File: config.mk
export PLATFORM = ihp-sg13g2
export DESIGN_NAME = axis_frame_capture
export DESIGN_NICKNAME = d
export VERILOG_FILES = /design/src/rtl/axis_frame_capture.sv
export SDC_FILE = /design/constraint.sdc
export NUM_CORES = 2
export LEC_CHECK = 0
export BUFFER_PORTS_ARGS = -buffer_cell sg13g2_buf_2
export CAP_MARGIN = 20
export CELL_PAD_IN_SITES_DETAIL_PLACEMENT = 1
export CELL_PAD_IN_SITES_GLOBAL_PLACEMENT = 2
export CORE_ASPECT_RATIO = 0.9
export CORE_UTILIZATION = 49
export CTS_CLUSTER_SIZE = 7
export DETAILED_ROUTE_END_ITERATION = 10
export PLACE_DENSITY_LB_ADDON = 0.1
export REMOVE_ABC_BUFFERS = 1
export SLEW_MARGIN = 20
export SYNTH_ARGS = -nofsm -noshare
export SYNTH_HDL_FRONTEND = slang
export SYNTH_SLANG_ARGS = --single-unit
File: constraint.sdc
create_clock -name clk -period 1.75 [get_ports clk]
set_clock_uncertainty 0.15 [all_clocks]
set_input_delay 0.0875 -clock clk [delete_from_list [all_inputs] [get_ports clk]]
set_output_delay 0.0875 -clock clk [all_outputs]
set_load 0.01 [all_outputs]
File: src/rtl/axis_frame_capture.sv
// AXI4-Stream sink: captures DEPTH samples into RAM after skipping SKIP_FRAMES frames, with a tlast framing check.
// Optional macro AXIS_FRAME_CAPTURE_SOF_ALIGN_EN starts capture on a frame boundary via a SYNC state.
module axis_frame_capture #(
  parameter int WIDTH       = 16,
  parameter int DEPTH       = 64,
  parameter int FRAME_LEN   = 64,
  parameter int SKIP_FRAMES = 0
) (
  input  logic                     clk,
  input  logic                     rst,
  input  logic                     arm,
  input  logic [2*WIDTH-1:0]       s_axis_tdata,
  input  logic                     s_axis_tvalid,
  input  logic                     s_axis_tlast,
  output logic                     s_axis_tready,
  input  logic [$clog2(DEPTH)-1:0] rd_addr,
  output logic [2*WIDTH-1:0]       rd_data,
  output logic                     full,
  output logic                     busy,
  output logic [$clog2(DEPTH):0]   wr_count,
  output logic                     tlast_err
);
  localparam int AW = $clog2(DEPTH);
  localparam int BW = (FRAME_LEN > 1) ? $clog2(FRAME_LEN) : 1;
  localparam int FW = $clog2(SKIP_FRAMES + 2);
  localparam logic [BW-1:0] BEAT_LAST  = BW'(FRAME_LEN - 1);
  localparam logic [FW-1:0] FRAME_LAST = FW'(SKIP_FRAMES - 1);
  localparam logic [AW:0]   WR_LAST    = (AW+1)'(DEPTH - 1);
  localparam logic [AW:0]   WR_FULL    = (AW+1)'(DEPTH);

  typedef enum logic [2:0] {
    IDLE    = 3'd0,
    SYNC    = 3'd1,
    SKIP    = 3'd2,
    CAPTURE = 3'd3,
    DONE    = 3'd4
  } state_t;

  localparam state_t FIRST_FRAME_STATE = (SKIP_FRAMES > 0) ? SKIP : CAPTURE;
`ifdef AXIS_FRAME_CAPTURE_SOF_ALIGN_EN
  localparam state_t START_STATE = SYNC;
`else
  localparam state_t START_STATE = FIRST_FRAME_STATE;
`endif

  state_t            state, next_state;
  logic              beat, start, checking, wr_en;
  logic [BW-1:0]     beat_cnt;
  logic [FW-1:0]     frame_cnt;
  logic [2*WIDTH-1:0] mem [DEPTH];

  // Upstream is never stalled; beats outside a capture are simply dropped.
  assign s_axis_tready = ~rst;
  assign beat          = s_axis_tvalid & s_axis_tready;
  assign start         = arm && ((state == IDLE) || (state == DONE));
  assign checking      = (state == SKIP) || (state == CAPTURE);
  assign wr_en         = beat && (state == CAPTURE) && (wr_count != WR_FULL);

  always_ff @(posedge clk) begin
    if (rst) state <= IDLE;
    else     state <= next_state;
  end

  always_comb begin
    next_state = state;
    case (state)
      IDLE, DONE: begin
        if (arm) next_state = START_STATE;
        else     next_state = state;
      end
`ifdef AXIS_FRAME_CAPTURE_SOF_ALIGN_EN
      SYNC: begin
        if (beat && s_axis_tlast) next_state = FIRST_FRAME_STATE;
        else                      next_state = state;
      end
`endif
      SKIP: begin
        if (beat && s_axis_tlast && (frame_cnt == FRAME_LAST)) next_state = CAPTURE;
        else                                                   next_state = state;
      end
      CAPTURE: begin
        if (wr_en && (wr_count == WR_LAST)) next_state = DONE;
        else                                next_state = state;
      end
      default: next_state = IDLE;
    endcase
  end

  always_ff @(posedge clk) begin
    if (rst) begin
      busy      <= 1'b0;
      full      <= 1'b0;
      wr_count  <= '0;
      tlast_err <= 1'b0;
      beat_cnt  <= '0;
      frame_cnt <= '0;
    end else begin
      busy <= (next_state == SYNC) || (next_state == SKIP) || (next_state == CAPTURE);
      full <= (next_state == DONE);
      if (start) begin
        wr_count  <= '0;
        tlast_err <= 1'b0;
        beat_cnt  <= '0;
        frame_cnt <= '0;
      end else begin
        if (wr_en) wr_count <= wr_count + 1'b1;
        // Error when tlast disagrees with the expected last-beat position of the frame.
        if (checking && beat && (s_axis_tlast != (beat_cnt == BEAT_LAST))) tlast_err <= 1'b1;
        if ((state == SYNC) && beat && s_axis_tlast)
          beat_cnt <= '0;
        else if (checking && beat)
          beat_cnt <= (s_axis_tlast || (beat_cnt == BEAT_LAST)) ? '0 : beat_cnt + 1'b1;
        if ((state == SKIP) && beat && s_axis_tlast) frame_cnt <= frame_cnt + 1'b1;
      end
    end
  end

  always_ff @(posedge clk) begin
    if (wr_en) mem[wr_count[AW-1:0]] <= s_axis_tdata;
  end

  // Read port returns pre-write data on an address collision.
  always_ff @(posedge clk) begin
    if (rst) rd_data <= '0;
    else     rd_data <= mem[rd_addr];
  end

endmodule

Word level (Yosys, flattened, before mapping)
Memories as Yosys holds them, arrays and structs flattened. A register that Yosys moved wholly into a read port is not among the register bits.
Cells that the tools add are included.
Storage, ports and cells
  register bits: 20
  bits in writable memories: 2048
  logic and storage cells: 53
  memories kept: 1
Memory list
  mem: words 64, bits a word 32, rd ports 1, clocked after Yosys merged registers in 1, wr ports 1, RTL line 50  | logic [2*WIDTH-1:0] mem [DEPTH];
Cells by class
  $add $sub $neg: 3
  eq/ne operators: 12
  multiplexer cells: 7
  bitwise gates (word level): 2
  reduce and logical (&&, ||, !) cells: 21
Operator list (number)
  3-bit by 2-bit == test with 1-bit output, second input constant: 4
  1-bit logical AND: 12
  3-bit two-way mux: 3
  3-bit one-hot mux with 3 select lines: 1
  7-bit by 1-bit adder with 7-bit output, second input constant: 1
  7-bit by 6-bit == test with 1-bit output, second input constant: 1
  7-bit != test, second input constant: 1
  6-bit by 1-bit adder with 6-bit output, second input constant: 1
  3-bit by 1-bit == test with 1-bit output, second input constant: 2
  3-bit == test, second input constant: 2
  6-bit == test, second input constant: 1
  6-bit two-way mux: 1
  1-bit logical OR: 5
  2-bit OR reduction: 2
  3-bit logical NOT: 1
  3-bit OR reduction: 1
  1-bit two-way mux: 2
  1-bit adder, second input constant: 1
  1-bit bitwise AND: 1
  1-bit != test: 1
  1-bit NOT: 1

Longest topological paths before layout
  depth in word-level cells: 10
  mapped depth: 11
  mapped depth without buffers: 6

Worst setup path after synthesis
No wires, ideal clock.
  kind: flip-flop to flip-flop
  start: reg state[2]
  end: mem mem[8][10] (netlist bit)
  library setup time: 0.118 ns
  arrival time: 1.294 ns
  required time: 1.482 ns
  slack: 0.188 ns
  cell stages (with the launch flop): 12
  buffers on the path: 5
  clock period less this slack: 1.562 ns
  cells stage by stage: dfrbpq_1 -> nand2b_2 -> nor3_2 -> buf_8 -> and3_2 -> buf_8 -> and3_2 -> buf_8 -> nand2_2 -> buf_8 -> buf_16 -> mux2_1
Between the ends
  longest elaborated chain between the ends: 5
RTL lines
  start: declaration: RTL line 46  | state_t state, next_state;
  start signal: assignment: RTL line 61  | else state <= next_state;
  3-bit by 2-bit == test with 1-bit output: RTL line 57  | assign wr_en = beat && (state == CAPTURE) && (wr_count != WR_FULL);
  1-bit logical AND (2 in a row): RTL line 57
  1-bit two-way mux: RTL line 119  | if (wr_en) mem[wr_count[AW-1:0]] <= s_axis_tdata;
  1-bit two-way mux (implied by the code): RTL line 119
  end: declaration: RTL line 50
No other way between the ends.

==> results.sh <==
export IMPL_design_die_area_um2=409000
export IMPL_synth_mux_area_share_pct=33.2
export IMPL_initial_utilization_pct=49.3
export IMPL_finalHoldViolCount=0
export IMPL_maxSlewHeadroom_pct=81.2
export IMPL_fin_cells=9434
export IMPL_synth_cell_type_count=37
export IMPL_route_detailed_wl_per_inst_um=45.2
export IMPL_tritoncts="built"
export IMPL_gp_routability_congestion=0.462
export IMPL_drt_initial_drc_count=2799
export IMPL_synth_largest_area_cell="sg13g2_dfrbpq_1"
export IMPL_total_leakage_power_nw=9840
export IMPL_hold_path_startpoint="rd_addr[1]"
export IMPL_num_io_pins=86
export IMPL_dpl_worst_slack_ns=-0.774
export IMPL_reg2reg_from="state[2]"
export IMPL_clk_pin_slew_ns=0.02
export IMPL_cts_root_buf="sg13g2_buf_16"
export IMPL_antenna_left=0
export IMPL_timing_hold_worst_endpoint="rd_data[7]"
export IMPL_average_size_of_a_mapped_cell_um2=29.0
export IMPL_worstReg2RegEnd="mem[25][15]"
export IMPL_clock_tree_htree_level_count=6
export IMPL_combinational_family_with_the_most_area_after_synthesis="multiplexers"
export IMPL_end_kind="flop"
export IMPL_row_count=151
export IMPL_area_growth_synth_to_final_pct=24.3
export IMPL_synth_sequential_area_ratio_pct=57.4
export IMPL_run_status="finished, violations left"
export IMPL_routed_via_count=57900
export IMPL_clock_fmax_ghz=0.582
export IMPL_multi_input_area_um2=65600
export IMPL_post_synth_and_or_nand_nor_area_fraction_pct=1.88
export IMPL_clockBufferDepth=4
export IMPL_worstRegToRegCells=10
export IMPL_path_max_fanout=8
export IMPL_min_delay_path_class="input pin to flop"
export IMPL_vias_per_cell=6.13
export IMPL_postSynthRegisterBits=2098
export IMPL_dpl_hpwl_um=322000
export IMPL_setup_total_negative_slack_ns=0
export IMPL_post_layout_total_power_mw=120
export IMPL_remaining_routing_drc_violations=0
export IMPL_report_final_slew_viol_count=0
export IMPL_regToRegSetupSlack_ns=0.04
export IMPL_postRouteWirelength_um=426000
export IMPL_gr_total_overflow=0
export IMPL_finish_utilization_pct=61.3
export IMPL_timing_critical_path_required_ns=1.92
export IMPL_worst_slack_ns=0.0313
export IMPL_yosys_area_share_xor_xnor_pct=0.105
export IMPL_latest_clock_arrival_within_the_worst_skew_pair_ns=0.46
export IMPL_fanout_violations=2
export IMPL_synth_compound_area_share_pct=1.36
export IMPL_largest_net_degree_at_the_start_of_global_routing=17
export IMPL_layout_min_cycle_time_ns=1.72
export IMPL_detail_route_first_pass_iterations=5
export IMPL_sequential_cell_area_um2=103000
export IMPL_fin_nets=9456
export IMPL_mappedNetlistArea_um2=179000
export IMPL_timing_setup_critical_path_class="input pin to flop"
export IMPL_synth_area_leaders="sg13g2_dfrbpq_1, sg13g2_mux2_1, sg13g2_mux4_1"
export IMPL_worst_ir_drop_vdd_v=0.00982
export IMPL_portBuffers=85
export IMPL_max_slew_worst_pin_slew_ns=0.472
export IMPL_setup_viol=0
export IMPL_clkSinkCount=2098
export IMPL_synth_top_area_share_pct=57.4
export IMPL_final_fill_count=19100
export IMPL_rsz0062_at_grt="true"
export IMPL_first_global_vias=65100
export IMPL_dieWidth_um=672
export IMPL_grt_use_total_pct=13.2
export IMPL_antenna_found_initial=13
export IMPL_nWellTaps=0
export IMPL_placed_cells=8925
export IMPL_floorplan_core_area_um2=364000
export IMPL_p_per_area_nw_per_um2=537
export IMPL_global_route_wire_length_before_repair_um=599000
export IMPL_yosys_warnings=1
export IMPL_layout_worst_path_cycle_share_pct=98.2
export IMPL_critical_path_startpoint_type="input pin"
export IMPL_netlist_instances=6171
export IMPL_layout_drive_gt1_share_pct=13.8
export IMPL_worst_endpoint_arrival_ns=1.89
export IMPL_die_y_um=609
export IMPL_tritoncts_num_buffers=381
export IMPL_violations="fanout limit"
export IMPL_min_delay_path_depth=6
export IMPL_max_cap_violations=0
[final cells by class]
class	instances	area share, %
clock buffer	401	8.17
multi-input combinational	3318	29.5
timing repair buffer	1503	9.36
clock inverter	1	0.00326
tie	2098	6.84
inverter	13	0.0350
sequential	2098	46.1
antenna	2	0.00489
[sequential cells by signal, summed over array words and instances, names as in the netlist]
name	flops
mem	2048
rd_data	32
wr_count	7
beat_cnt	6
state	3
frame_cnt	1
tlast_err	1
[power by group]
part | internal, mW | total (mW) | switching [mW]
Sequential | 65.4 | 65.6 | 0.145
Clock | 33.3 | 49.4 | 16.0
Combinational | 2.28 | 4.67 | 2.39
[metal layers]
metal	routed length, um	global-route usage (%)	up-vias	part of all wire (%)
Metal5	0	0.00575	-	0
Metal4	4830	0.198	0	1.1
Metal3	199000	22.5	486	47
Metal2	223000	30.5	27900	52
Metal1	-	-	29400	-
[kinds of logic after synthesis]
group           count (synthesis)
other cells                     1
simple gates                  389
buf+inv                       754
mux                          2668
flops                        2098
compound gates                248
xor+xnor                       13
[how the worst max path moves through the flow]
stage	startpoint	end	slack [ns]	cells past startpoint
after CTS	wr_count[0]	mem[57][7]	-0.02	9
after detailed placement	rd_addr[2]	rd_data[21]	-0.77	10
after global routing	state[2]	mem[41][1]	-0.04	10
final	rd_addr[4]	rd_data[21]	0.03	9
after floorplan	state[2]	state[0]	-1.19	6
after global placement	rd_addr[2]	rd_data[0]	-0.69	8
[critical path: stages]
cell and delay (ns):
sg13g2_dlygate4sd3_1 0.38, sg13g2_buf_2 0.19, sg13g2_inv_2 0.08, sg13g2_buf_8 0.12, sg13g2_buf_8 0.11, sg13g2_buf_4 0.17, sg13g2_mux4_1 0.29, sg13g2_a22oi_1 0.32
sg13g2_nand2_1 0.12
[repair_timing]
item	CTS	global route
setup buffers	8	35
endpoints found under the hold margin	1539	0
cloned	0	0
hold buffers	63	0
pin swaps	4	12
endpoints found under the setup margin	375	1107
gates resized for setup	35	129
[synth_stat cells (all sizes together)]
cell and count:
xor2 6, nor2b 25, or2 5, nand2b 58, buf 741, xnor2 7, dfrbpq 2098, mux2 2112
and3 7, mux4 556, nor4 8, o21ai 111, inv 13, nor2 81, tiehi 1, a221oi 16
nor3 16, a21oi 74, a21o 6, nand3 21, nand3b 4, nand4 4, or4 1, a22oi 41
nand2 123, and2 36
[through the flow]
stage | instance area, um^2 | hold WS, ns
after floorplan | 184000 | -0.00978
after global placement | 202000 | 0.127
after detailed placement | 202000 | 0.128
after CTS | 221000 | 0.00244
after global routing | 223000 | 0.0123
final | 223000 | 0.140
[layout by cell type (no fill, tap or decap), types with 16 or more instances in the layout]
| cell type | instances |
|---|---|
| sg13g2_mux4_1 | 556 |
| sg13g2_nand2b_1 | 55 |
| sg13g2_nor2_1 | 70 |
| sg13g2_buf_8 | 280 |
| sg13g2_a221oi_1 | 16 |
| sg13g2_nor2b_1 | 21 |
| sg13g2_tiehi | 2098 |
| sg13g2_dfrbpq_1 | 2097 |
| sg13g2_buf_1 | 615 |
| sg13g2_o21ai_1 | 111 |
| sg13g2_buf_16 | 480 |
| sg13g2_a22oi_1 | 41 |
| sg13g2_buf_4 | 175 |
| sg13g2_mux2_1 | 2112 |
| sg13g2_nand2_2 | 45 |
| sg13g2_buf_2 | 291 |
| sg13g2_nand2_1 | 78 |
| sg13g2_dlygate4sd3_1 | 63 |
| sg13g2_nand3_1 | 21 |
| sg13g2_and2_1 | 34 |
| sg13g2_a21oi_1 | 73 |
Power figures use the tool's default switching activity.
